==> config.mk <==
export PLATFORM = asap7
export DESIGN_NAME = bin_to_bcd_7seg_seq
export DESIGN_NICKNAME = d
export VERILOG_FILES = /design/src/rtl/bin_to_bcd_pkg.sv /design/src/rtl/bcd_digit_to_seg7.sv /design/src/rtl/bin_to_bcd_7seg_seq.sv
export SDC_FILE = /design/constraint.sdc
export NUM_CORES = 1
export LEC_CHECK = 0
export CAP_MARGIN = 20
export CORE_AREA = 0.5 0.5 12.2 12.4
export CORNER = WC
export DETAILED_ROUTE_END_ITERATION = 10
export DIE_AREA = 0 0 12.7 12.9
export DONT_BUFFER_PORTS = 1
export GPL_ROUTABILITY_DRIVEN = 1
export PLACE_DENSITY_LB_ADDON = 0.05
export SYNTH_ARGS = -nofsm -noshare
export SYNTH_HDL_FRONTEND = slang
export SYNTH_SLANG_ARGS = --single-unit
==> constraint.sdc <==
# times in ps, capacitances in fF
create_clock -name clk -period 1130 [get_ports clk]
set_input_delay 113 -clock clk [delete_from_list [all_inputs] [get_ports clk]]
set_output_delay 113 -clock clk [all_outputs]
set_load 0.5 [all_outputs]
==> src/rtl/bin_to_bcd_pkg.sv <==
// rtl/bin_to_bcd_pkg.sv - shared types, segment glyphs and sizing helper for bin_to_bcd_7seg_seq
package bin_to_bcd_pkg;

  // Conversion sequencer states
  typedef enum logic [1:0] {
    IDLE  = 2'd0,
    SHIFT = 2'd1,
    DONE  = 2'd2
  } state_e;

  // Segment glyphs, bit order gfedcba, active-high
  localparam logic [6:0] SEG_0     = 7'b0111111;
  localparam logic [6:0] SEG_1     = 7'b0000110;
  localparam logic [6:0] SEG_2     = 7'b1011011;
  localparam logic [6:0] SEG_3     = 7'b1001111;
  localparam logic [6:0] SEG_4     = 7'b1100110;
  localparam logic [6:0] SEG_5     = 7'b1101101;
  localparam logic [6:0] SEG_6     = 7'b1111101;
  localparam logic [6:0] SEG_7     = 7'b0000111;
  localparam logic [6:0] SEG_8     = 7'b1111111;
  localparam logic [6:0] SEG_9     = 7'b1100111;
  localparam logic [6:0] SEG_BLANK = 7'b0000000;

  // Number of decimal digits needed to show the largest width-bit unsigned value
  function automatic int min_digits(input int width);
    longint unsigned max_val;
    int              d;
    max_val = (64'd1 << width) - 64'd1;
    d       = 1;
    while (max_val >= 64'd10) begin
      max_val = max_val / 64'd10;
      d++;
    end
    return d;
  endfunction

endpackage

==> src/rtl/bcd_digit_to_seg7.sv <==
// rtl/bcd_digit_to_seg7.sv - combinational single BCD digit to 7-segment (gfedcba) decoder
module bcd_digit_to_seg7
  import bin_to_bcd_pkg::*;
(
  input  logic [3:0] digit,
  output logic [6:0] seg
);

  // Glyph lookup; non-decimal codes show nothing
  always_comb begin
    seg = SEG_BLANK;
    case (digit)
      4'd0:    seg = SEG_0;
      4'd1:    seg = SEG_1;
      4'd2:    seg = SEG_2;
      4'd3:    seg = SEG_3;
      4'd4:    seg = SEG_4;
      4'd5:    seg = SEG_5;
      4'd6:    seg = SEG_6;
      4'd7:    seg = SEG_7;
      4'd8:    seg = SEG_8;
      4'd9:    seg = SEG_9;
      default: seg = SEG_BLANK;
    endcase
  end

endmodule

==> src/rtl/bin_to_bcd_7seg_seq.sv <==
// rtl/bin_to_bcd_7seg_seq.sv - sequential double-dabble binary to BCD + 7-segment driver; option macro BIN_TO_BCD_LEADING_ZERO_BLANK_EN
module bin_to_bcd_7seg_seq
  import bin_to_bcd_pkg::*;
#(
  parameter int WIDTH  = 8,
  parameter int DIGITS = 3
) (
  input  logic                  clk,
  input  logic                  rst,
  input  logic                  in_valid,
  output logic                  in_ready,
  input  logic [WIDTH-1:0]      in_data,
  output logic                  out_valid,
  input  logic                  out_ready,
  output logic [4*DIGITS-1:0]   bcd,
  output logic [7*DIGITS-1:0]   seg
);

  localparam int BCD_W = 4 * DIGITS;
  localparam int SEG_W = 7 * DIGITS;
  localparam int CNT_W = $clog2(WIDTH + 1);

  if (WIDTH < 1 || WIDTH > 32) begin : g_bad_width
    $error("bin_to_bcd_7seg_seq: WIDTH must be in 1..32");
  end
  if (DIGITS < min_digits(WIDTH)) begin : g_bad_digits
    $error("bin_to_bcd_7seg_seq: DIGITS too small for WIDTH");
  end

  state_e             state_q, state_d;
  logic [WIDTH-1:0]   shreg_q, shreg_d;
  logic [BCD_W-1:0]   scratch_q, scratch_d;
  logic [CNT_W-1:0]   cnt_q, cnt_d;
  logic [BCD_W-1:0]   bcd_q, bcd_d;
  logic [SEG_W-1:0]   seg_q, seg_d;
  logic               out_valid_q, out_valid_d;
  logic               in_ready_q, in_ready_d;

  logic [BCD_W-1:0]   scratch_adj;
  logic [BCD_W-1:0]   scratch_shift;
  logic [WIDTH-1:0]   shreg_shift;
  logic [SEG_W-1:0]   seg_raw;
  logic [SEG_W-1:0]   seg_disp;

  // One double-dabble step: add 3 to every digit >= 5, then shift scratch:value left
  always_comb begin
    scratch_adj = scratch_q;
    for (int i = 0; i < DIGITS; i++) begin
      if (scratch_q[4*i +: 4] >= 4'd5) begin
        scratch_adj[4*i +: 4] = scratch_q[4*i +: 4] + 4'd3;
      end
    end
    {scratch_shift, shreg_shift} = {scratch_adj, shreg_q} << 1;
  end

  // Decode the post-step digits so the final step can load seg on the same edge as bcd
  for (genvar g = 0; g < DIGITS; g++) begin : g_dec
    bcd_digit_to_seg7 u_dec (
      .digit (scratch_shift[4*g +: 4]),
      .seg   (seg_raw[7*g +: 7])
    );
  end

`ifdef BIN_TO_BCD_LEADING_ZERO_BLANK_EN
  logic seen_nz;

  // Blank zero digits above the most significant non-zero digit; digit 0 always shows
  always_comb begin
    seg_disp = seg_raw;
    seen_nz  = 1'b0;
    for (int i = DIGITS - 1; i >= 1; i--) begin
      if (scratch_shift[4*i +: 4] != 4'd0) begin
        seen_nz = 1'b1;
      end
      if (!seen_nz) begin
        seg_disp[7*i +: 7] = SEG_BLANK;
      end
    end
  end
`else
  assign seg_disp = seg_raw;
`endif

  // Sequencer next-state and next-output logic
  always_comb begin
    state_d     = state_q;
    shreg_d     = shreg_q;
    scratch_d   = scratch_q;
    cnt_d       = cnt_q;
    bcd_d       = bcd_q;
    seg_d       = seg_q;
    out_valid_d = out_valid_q;
    in_ready_d  = in_ready_q;
    case (state_q)
      IDLE: begin
        if (in_valid) begin
          shreg_d    = in_data;
          scratch_d  = '0;
          cnt_d      = CNT_W'(WIDTH);
          in_ready_d = 1'b0;
          state_d    = SHIFT;
        end
      end
      SHIFT: begin
        scratch_d = scratch_shift;
        shreg_d   = shreg_shift;
        cnt_d     = cnt_q - CNT_W'(1);
        if (cnt_q == CNT_W'(1)) begin
          bcd_d       = scratch_shift;
          seg_d       = seg_disp;
          out_valid_d = 1'b1;
          state_d     = DONE;
        end
      end
      DONE: begin
        if (out_ready) begin
          out_valid_d = 1'b0;
          in_ready_d  = 1'b1;
          state_d     = IDLE;
        end
      end
      default: begin
        out_valid_d = 1'b0;
        in_ready_d  = 1'b1;
        state_d     = IDLE;
      end
    endcase
  end

  // State and registered outputs; reset abandons any conversion in flight
  always_ff @(posedge clk or posedge rst) begin
    if (rst) begin
      state_q     <= IDLE;
      shreg_q     <= '0;
      scratch_q   <= '0;
      cnt_q       <= '0;
      bcd_q       <= '0;
      seg_q       <= '0;
      out_valid_q <= 1'b0;
      in_ready_q  <= 1'b1;
    end else begin
      state_q     <= state_d;
      shreg_q     <= shreg_d;
      scratch_q   <= scratch_d;
      cnt_q       <= cnt_d;
      bcd_q       <= bcd_d;
      seg_q       <= seg_d;
      out_valid_q <= out_valid_d;
      in_ready_q  <= in_ready_d;
    end
  end

  assign in_ready  = in_ready_q;
  assign out_valid = out_valid_q;
  assign bcd       = bcd_q;
  assign seg       = seg_q;

endmodule

==> results.toml, run 1 <==
[outcome]
status = "completed"

[floorplan]
ios = 47
die_h_um = 12.9
fp-row-count = 43
start_util_pct = 39.4
core_um2 = 135
dieArea_um2 = 164
die_width_um = 12.7

[worst_setup_path]
critical_path_required_ps = 1210
end_kind = "register"
crit_path_max_incr_delay_ps = 163
r2r_end = "seg[10]$_DFFE_PP0P_"
crit_type = "register to register"
crit_slowest_cell = "DFFASRHQNx1"
rr_worst_depth = 5
critPathArrivalTime_ps = 680
cp-start-kind = "register"
r2r_setup_slack_ps = 530
path_max_fanout = 24
path_cells = "NAND2x2 -> NOR2x1 -> BUFx2 -> OA211x2 -> AO221x1"
rr_startpoint = "state_q[1]$_DFFE_PP0P_"

[logic_synthesis]
syn_area_per_cell_um2 = 0.140
ys_types = 38
synth-seq-cells = 61
ys.flop_type = "DFFASRHQNx1"
synthArstFlopShare_pct = 100
ys_warn_count = 1
synth_top_area_share_pct = 43.5
synth_top_cell_by_area = "DFFASRHQNx1"
synthCells = 379
ys_seq_area_share_pct = 43.5
synth_area_um2 = 53.2
ys_top_cells_by_area = "DFFASRHQNx1 (43%), AO21x1 (4.4%), INVx1 (4.3%), NAND2x1 (4.3%), OA21x2 (4.0%)"

[sta]
fin_crit_sh_pct = 53.1
worst_pin_slew_ps = 261
slew_headroom_pct = 18.5
tns_ps = 0
finalMaxSlewViolations = 0
finalSetupViolCount = 0
min_period_ps = 600
finClkSkew_ps = 6.40
setup_slack_ps = 530
rsz0062_at_grt = "no"
fmax_mhz = 1670
finalHoldViolations = 0

[routing]
ant_nets = 0
vias = 3387
avgViaCountPerCell = 6.69
drt-pass1-iter-count = 3
drc = 0
wirelength_um = 962
drtIter0Drc = 99
routedWlPerCell_um = 1.90

[power_and_ir_drop]
ir_drop_mv = 1.40
power.total_mw = 0.309
power.leakage_nw = 477
power_density_nw_per_um2 = 5420

[cts]
h-tree-depth = 3
cts_root_buf = "BUFx4"
cts_resized = 0
cts_tree = "built"
cts.sinks = 61
clk_pin_slew_worst_paths_ps = 31
cts_buffers = 9
cts_setup_buffers = 0
clock_latency_ps = 90
holdBufCountCts = 0
clk_path_buf_depth = 2

[final_layout]
stdcell_count = 506
n_antenna_cell = 0
nets = 428
syn_to_final_growth_pct = 7.38
final_cell_mix = "DFFASRHQNx1 (61), TIEHIx1 (61), INVx1 (51)"
layout-drive-gt1-share_pct = 22.4

[place]
placement.io_buffers = 0
place_worst_setup_slack_ps = 533
dp_hpwl_um = 677
place_congestion = 0.531
dp_cells = 491

[global_routing]
grt_pass1_vias = 3039
grt.total_usage_pct = 7.63
overflow = 0
grt_pass1_wl_mm = 1.56
grt_max_degree = 42

[hold_path]
hold_class = "input port to async pin"

[run]
cap_violations = 0
[critical path, delay by kind of cell (launching register included)]
| kind | cells | cell delay, ps |
|---|---|---|
| buffers and inverters | 1 | 87 |
| DFF | 1 | 163 |
| AOI/OAI and AO/OA | 2 | 137 |
| and+or+nand+nor | 2 | 193 |
[where the power goes]
group / switching [mW] / total (mW) / internal (mW)
sequential: 0.0248 / 0.110 / 0.0846
clock: 0.0167 / 0.0380 / 0.0212
combinational: 0.0818 / 0.162 / 0.0798
[area by class of cell]
type / count / area (µm²)
tie cells: 61 / 2.67
repair buffers: 3 / 0.233
multi-input cells: 227 / 24.5
well taps: 86 / 2.51
clock buffers: 15 / 1.72
inverters: 53 / 2.36
fillers: 716 / 77.7
flip-flops and latches: 61 / 23.1
[flip-flops by register name (all words and copies together) (netlist names)]
name       flops
state_q        2
seg           21
out_valid      1
scratch_q     12
shreg_q        8
bcd           12
in_ready       1
cnt_q          4
[stage by stage]
stage          util [%]  hold WS [ps]  instance area [µm²]
6_report           42.3          15.3                 57.1
3_5_place_dp       41.1          83.3                 55.4
2_1_floorplan         -          79.1                 55.8
5_1_grt            42.3          11.8                 57.1
3_3_place_gp       41.1          82.1                 55.4
4_1_cts            42.3          13.8                 57.1
[logic make-up after synthesis]
logic type / count (synthesis) / share of synthesized area (%)
AOI/OAI and AO/OA: 123 / 26.7
and+or+nand+nor: 94 / 16.3
xor gates and xnor gates: 9 / 2.77
buffers and inverters: 90 / 10.4
other: 1 / 0.0823
adders and majority gates: 1 / 0.247
DFF: 61 / 43.5
[cell usage after synthesis (7+ instances only)]
cell / instances
AND2x2: 12
AND3x1: 11
AO21x1: 27
AO32x1: 7
AOI21x1: 17
BUFx2: 23
BUFx3: 8
DFFASRHQNx1: 61
INVx1: 52
NAND2x1: 26
NOR2x1: 14
OA211x2: 16
OA21x2: 21
OAI21x1: 7
OAI22x1: 13
OR2x2: 11
OR3x1: 7
[per-layer routing]
layer  track usage, %  routed length (µm)
M2               19.0                 424
M5               3.01                  31
M7                  0                   0
M4               2.30                  64
M3               13.5                 441
M6                  0                   0
[worst max-delay path by stage]
stage,startpoint,end,slack [ps],depth (start not counted)
floorplan,rst,in_ready$_DFFE_PP1P_,643,1
global placement,state_q[1]$_DFFE_PP0P_,seg[10]$_DFFE_PP0P_,540,5
detailed placement,state_q[1]$_DFFE_PP0P_,seg[10]$_DFFE_PP0P_,533,5
CTS,state_q[1]$_DFFE_PP0P_,seg[10]$_DFFE_PP0P_,526,5
global route,state_q[1]$_DFFE_PP0P_,seg[10]$_DFFE_PP0P_,504,5
finish,state_q[1]$_DFFE_PP0P_,seg[10]$_DFFE_PP0P_,530,5
(Power assumes the default switching activity.)
==> inputs of run 2 (changes only) <==
==> constraint.sdc (replaced) <==
# times in ps, capacitances in fF
create_clock -name clk -period 600 [get_ports clk]
set_input_delay 60 -clock clk [delete_from_list [all_inputs] [get_ports clk]]
set_output_delay 60 -clock clk [all_outputs]
set_load 0.5 [all_outputs]
==> run 2 against run 1 <==
Register-to-register slack got worse by 390 ps; non-clock buffer count grew 15; die area did not move; sequential cell count did not move; clock power up 47%; sequential power grew 85%.
==> results.toml, run 2 (synthesis results as in run 1) <==
[outcome]
status = "completed"

[global_routing]
overflow = 0
grt.total_usage_pct = 7.48
grt_max_degree = 41
grt_pass1_wl_mm = 1.55
grt_pass1_vias = 3101

[final_layout]
nFillCells = 713
final_cell_mix = "DFFASRHQNx1 (61), TIEHIx1 (61), INVx1 (51)"
layout-drive-gt1-share_pct = 24.4
stdcell_count = 517
largest_reg_flops = 21
n_antenna_cell = 0
syn_to_final_growth_pct = 8.50
nets = 443

[sta]
worst_pin_slew_ps = 202
finalSetupViolCount = 0
min_period_ps = 462
finalHoldViolations = 0
setup_slack_ps = 138
finalMaxSlewViolations = 0
tns_ps = 0
fin_crit_sh_pct = 77.0
rsz0062_at_grt = "no"
slew_headroom_pct = 36.7
finClkSkew_ps = 5.16
fmax_mhz = 2160
hold_ws_ps = 6.89

[place]
place_worst_setup_slack_ps = 139
dp_cells = 494
place_congestion = 0.534
dp_hpwl_um = 690
placement.io_buffers = 0

[power_and_ir_drop]
power_density_nw_per_um2 = 9850
ir_drop_mv = 2.53
p_switching_mw = 0.229
power.leakage_nw = 486
p_seq_share_pct = 35.9
switching_share_pct = 40.4
internal_power_mw = 0.338
comb_power_share_pct = 54.3
pwr-share-clk_pct = 9.9

[floorplan]
start_util_pct = 39.4
die_h_um = 12.9
core_um2 = 135
dieArea_um2 = 164
ios = 47
die_width_um = 12.7
fp-row-count = 43

[routing]
drtIter0Drc = 81
avgViaCountPerCell = 6.56
wirelength_um = 950
ant_nets = 0
drc = 0
drt-pass1-iter-count = 4
routedWlPerCell_um = 1.84
vias = 3393

[worst_setup_path]
end_kind = "register"
crit_type = "register to register"
path_max_fanout = 15
cp-start-kind = "register"
critPathArrivalTime_ps = 522
critical_path_required_ps = 660

[cts]
clk_pin_slew_worst_paths_ps = 29
cts_root_buf = "BUFx4"
cts_resized = 0
cts.sinks = 61
cts_tree = "built"
h-tree-depth = 3
clock_latency_ps = 89
cts_buffers = 9
clk_path_buf_depth = 2
cts_setup_buffers = 0

[hold_path]
hold_class = "input port to register"

[run]
cap_violations = 0
[run 2: changes by cell type in the layout (fill, tap and decap cells not counted)]
cell    previous run  this run
BUFx10             2         0
BUFx2              5        18
BUFx6f             0         1
BUFx3              1         0
[run 2: final timing paths]
path                       slack (ps)                endpoint  cells after the start                   start
max in group asynchronous         412      seg[6]$_DFFE_PP0P_                      3                     rst
min                                 7    cnt_q[3]$_DFFE_PP0P_                      2                in_valid
min reg2reg                        82  shreg_q[4]$_DFFE_PP0P_                      1  shreg_q[4]$_DFFE_PP0P_
min in group asynchronous          11    cnt_q[2]$_DFFE_PP0P_                      2                     rst
max reg2reg                       138      bcd[1]$_DFFE_PP0P_                      5  state_q[0]$_DFFE_PP0P_
max                               138      bcd[1]$_DFFE_PP0P_                      5  state_q[0]$_DFFE_PP0P_
[run 2: power by group through the flow]
stage / Sequential [mW] / Combinational [mW] / Clock [mW]
2_1_floorplan: 0.185 / 0.326 / 0
3_3_place_gp: 0.207 / 0.310 / 0
3_5_place_dp: 0.207 / 0.310 / 0
4_1_cts: 0.205 / 0.311 / 0.0578
5_1_grt: 0.208 / 0.329 / 0.0607
6_report: 0.204 / 0.308 / 0.0560
[run 2: through the flow]
step                      instance area, µm²  util [%]  total power [mW]
after detailed placement                55.6      41.3             0.517
after global placement                  55.6      41.3             0.517
after floorplan                         55.8         -             0.512
after global routing                    57.7      42.8             0.598
final                                   57.7      42.8             0.568
after CTS                               57.5      42.6             0.574
[run 2: cell type report]
class | count | area [µm²] | area share (%)
multi-input cells | 227 | 24.5 | 42.4
flip-flops and latches | 61 | 23.1 | 40.1
tie cells | 61 | 2.67 | 4.63
well taps | 86 | 2.51 | 4.35
inverters | 53 | 2.36 | 4.10
repair buffers | 18 | 1.39 | 2.40
clock buffers | 11 | 1.17 | 2.02
[run 2: timing repair]
item                                    4_1_cts  5_1_grt
endpoints found under the setup margin        0        0
endpoints found under the hold margin        46        3
hold buffers                                  9        3
[run 2: metal layers]
metal	vias to the layer above	GRT usage (%)	wire, µm
M7	-	0	0
M6	0	0	0
M5	0	3.01	30
M4	33	2.30	61
M3	132	13.5	433
M2	1916	18.2	425
M1	1312	-	-
[run 2: critical path, stage by stage, from the launching register on]
cell,delay (ps)
DFFASRHQNx1,134
INVx2,59
NAND2x2,23
NOR2x1,88
BUFx2,82
OA21x2,42
==> inputs of run 3 (changes only) <==
==> constraint.sdc (replaced) <==
# times in ps, capacitances in fF
create_clock -name clk -period 407 [get_ports clk]
set_input_delay 40.7 -clock clk [delete_from_list [all_inputs] [get_ports clk]]
set_output_delay 40.7 -clock clk [all_outputs]
set_load 0.5 [all_outputs]
==> run 3 against run 2 <==
Core utilization rose by 3.5 points; clock-buffer cell count rose by 4; sequential share of layout area fell by 3.0 points; critical path type unchanged; largest cell class unchanged; largest power group unchanged.
==> results.toml, run 3 (synthesis results as in run 1) <==
[outcome]
status = "completed"

[sta]
finalSetupViolCount = 0
fmax_mhz = 2510
finClkSkew_ps = 6.28
fin_crit_sh_pct = 97.7
tns_ps = 0
slew_headroom_pct = 49.1
min_period_ps = 398
finalHoldViolations = 0
worst_pin_slew_ps = 163
finalMaxSlewViolations = 0

[floorplan]
dieArea_um2 = 164
die_h_um = 12.9
start_util_pct = 39.4
core_um2 = 135
fp-row-count = 43
die_width_um = 12.7
ios = 47

[worst_setup_path]
cpLargestDelayFamily = "flip-flops"
end_kind = "register"
crit_slowest_cell = "DFFASRHQNx1"
crit_path_max_incr_delay_ps = 127
path_buf_inv = 0
path_depth = 5
cp-endpoint = "seg[15]$_DFFE_PP0P_"
critPathArrivalTime_ps = 478
path_max_fanout = 8
r2r_setup_slack_ps = 9
r2r_end = "seg[15]$_DFFE_PP0P_"
crit_type = "register to register"
cp-start-kind = "register"
rr_startpoint = "scratch_q[4]$_DFFE_PP0P_"
critical_path_required_ps = 487
path_cells = "AO21x1 -> XOR2x2 -> XNOR2x1 -> OR4x1 -> OA211x2"
crit_path_start = "scratch_q[4]$_DFFE_PP0P_"
rr_worst_depth = 5

[final_layout]
largest_reg_flops = 21
n_antenna_cell = 0
layout-drive-gt1-share_pct = 33.0
fin_area_um2 = 62.3
syn_to_final_growth_pct = 17.3
nets = 490
final_cell_mix = "DFFASRHQNx1 (61), TIEHIx1 (61), BUFx2 (56)"

[global_routing]
grt.total_usage_pct = 7.86
grt_max_degree = 39
overflow = 0
grt_pass1_wl_mm = 1.62
grt_pass1_vias = 3343

[routing]
routedWlPerCell_um = 1.77
ant_nets = 0
wirelength_mm = 1.01
vias = 3672
drt-pass1-iter-count = 4
drtIter0Drc = 110
avgViaCountPerCell = 6.46
drc = 0

[cts]
cts_buffers = 9
cts_root_buf = "BUFx4"
clk_path_buf_depth = 2
h-tree-depth = 3
clk_pin_slew_worst_paths_ps = 29
cts_tree = "built"
cts.sinks = 61
clock_latency_ps = 90

[power_and_ir_drop]
ir_drop_mv = 4.00
power_density_nw_per_um2 = 14700
power.leakage_nw = 575

[place]
placement.io_buffers = 0
post_dp_cell_area_um2 = 58.8
dp_hpwl_um = 740
place_congestion = 0.543

[hold_path]
hold_class = "input port to register"

[run]
cap_violations = 0
run 3: cell type report:
type | instances | area [µm²]
fillers | 734 | 72.4
multi-input cells | 227 | 24.7
flip-flops and latches | 61 | 23.1
repair buffers | 65 | 5.22
tie cells | 61 | 2.67
well taps | 86 | 2.51
inverters | 53 | 2.38
clock buffers | 15 | 1.79
run 3: worst register-to-register path, delay by kind of cell, from the launching register on:
kind | cells | stage delay (ps)
flops | 1 | 127
xor+xnor | 2 | 103
simple gates | 1 | 57
compound gates | 2 | 102
run 3: stage by stage:
step	instances	power, mW	hold slack [ps]	worst slack [ps]	utilization, %
finish	568	0.917	10.3	9.31	46.3
global route	568	0.961	0.786	-0.0395	46.3
CTS	562	0.916	1.35	7.31	45.8
detailed placement	532	0.805	47.6	13.5	43.6
global placement	532	0.802	47.4	14.9	43.6
floorplan	439	0.758	51.7	-15.4	-
run 3: timing repair:
item | 4_1_cts | 5_1_grt
setup buffers | 0 | 4
hold buffers | 15 | 2
hold endpoints to repair | 35 | 8
gates resized for setup | 0 | 3
setup endpoints to repair | 0 | 5
run 3: power by group:
group / switching, mW / internal (mW)
clock network: 0.0467 / 0.0620
logic: 0.263 / 0.261
registers: 0.0483 / 0.235
total: 0.358 / 0.557
run 3: worst min-delay path by stage:
stage          slack, ps  cells after the start                     end       start
2_1_floorplan         52                      2  state_q[1]$_DFFE_PP0P_   out_ready
3_3_place_gp          47                      1    cnt_q[2]$_DFFE_PP0P_         rst
3_5_place_dp          48                      1    cnt_q[2]$_DFFE_PP0P_         rst
4_1_cts                1                      4  state_q[1]$_DFFE_PP0P_   out_ready
5_1_grt              0.8                      3  shreg_q[0]$_DFFE_PP0P_  in_data[0]
6_report              10                      4  shreg_q[5]$_DFFE_PP0P_  in_data[5]
run 3: layer usage:
layer | up-vias | GRT usage (%) | wire length, µm | share of wire (%)
M2 | 2085 | 19.1 | 457 | 45
M5 | 0 | 2.98 | 30 | 3.0
M6 | 0 | 0 | 0 | 0
M4 | 33 | 2.01 | 55 | 5.5
M1 | 1408 | - | - | -
M3 | 146 | 14.7 | 463 | 46
M7 | - | 0 | 0 | 0
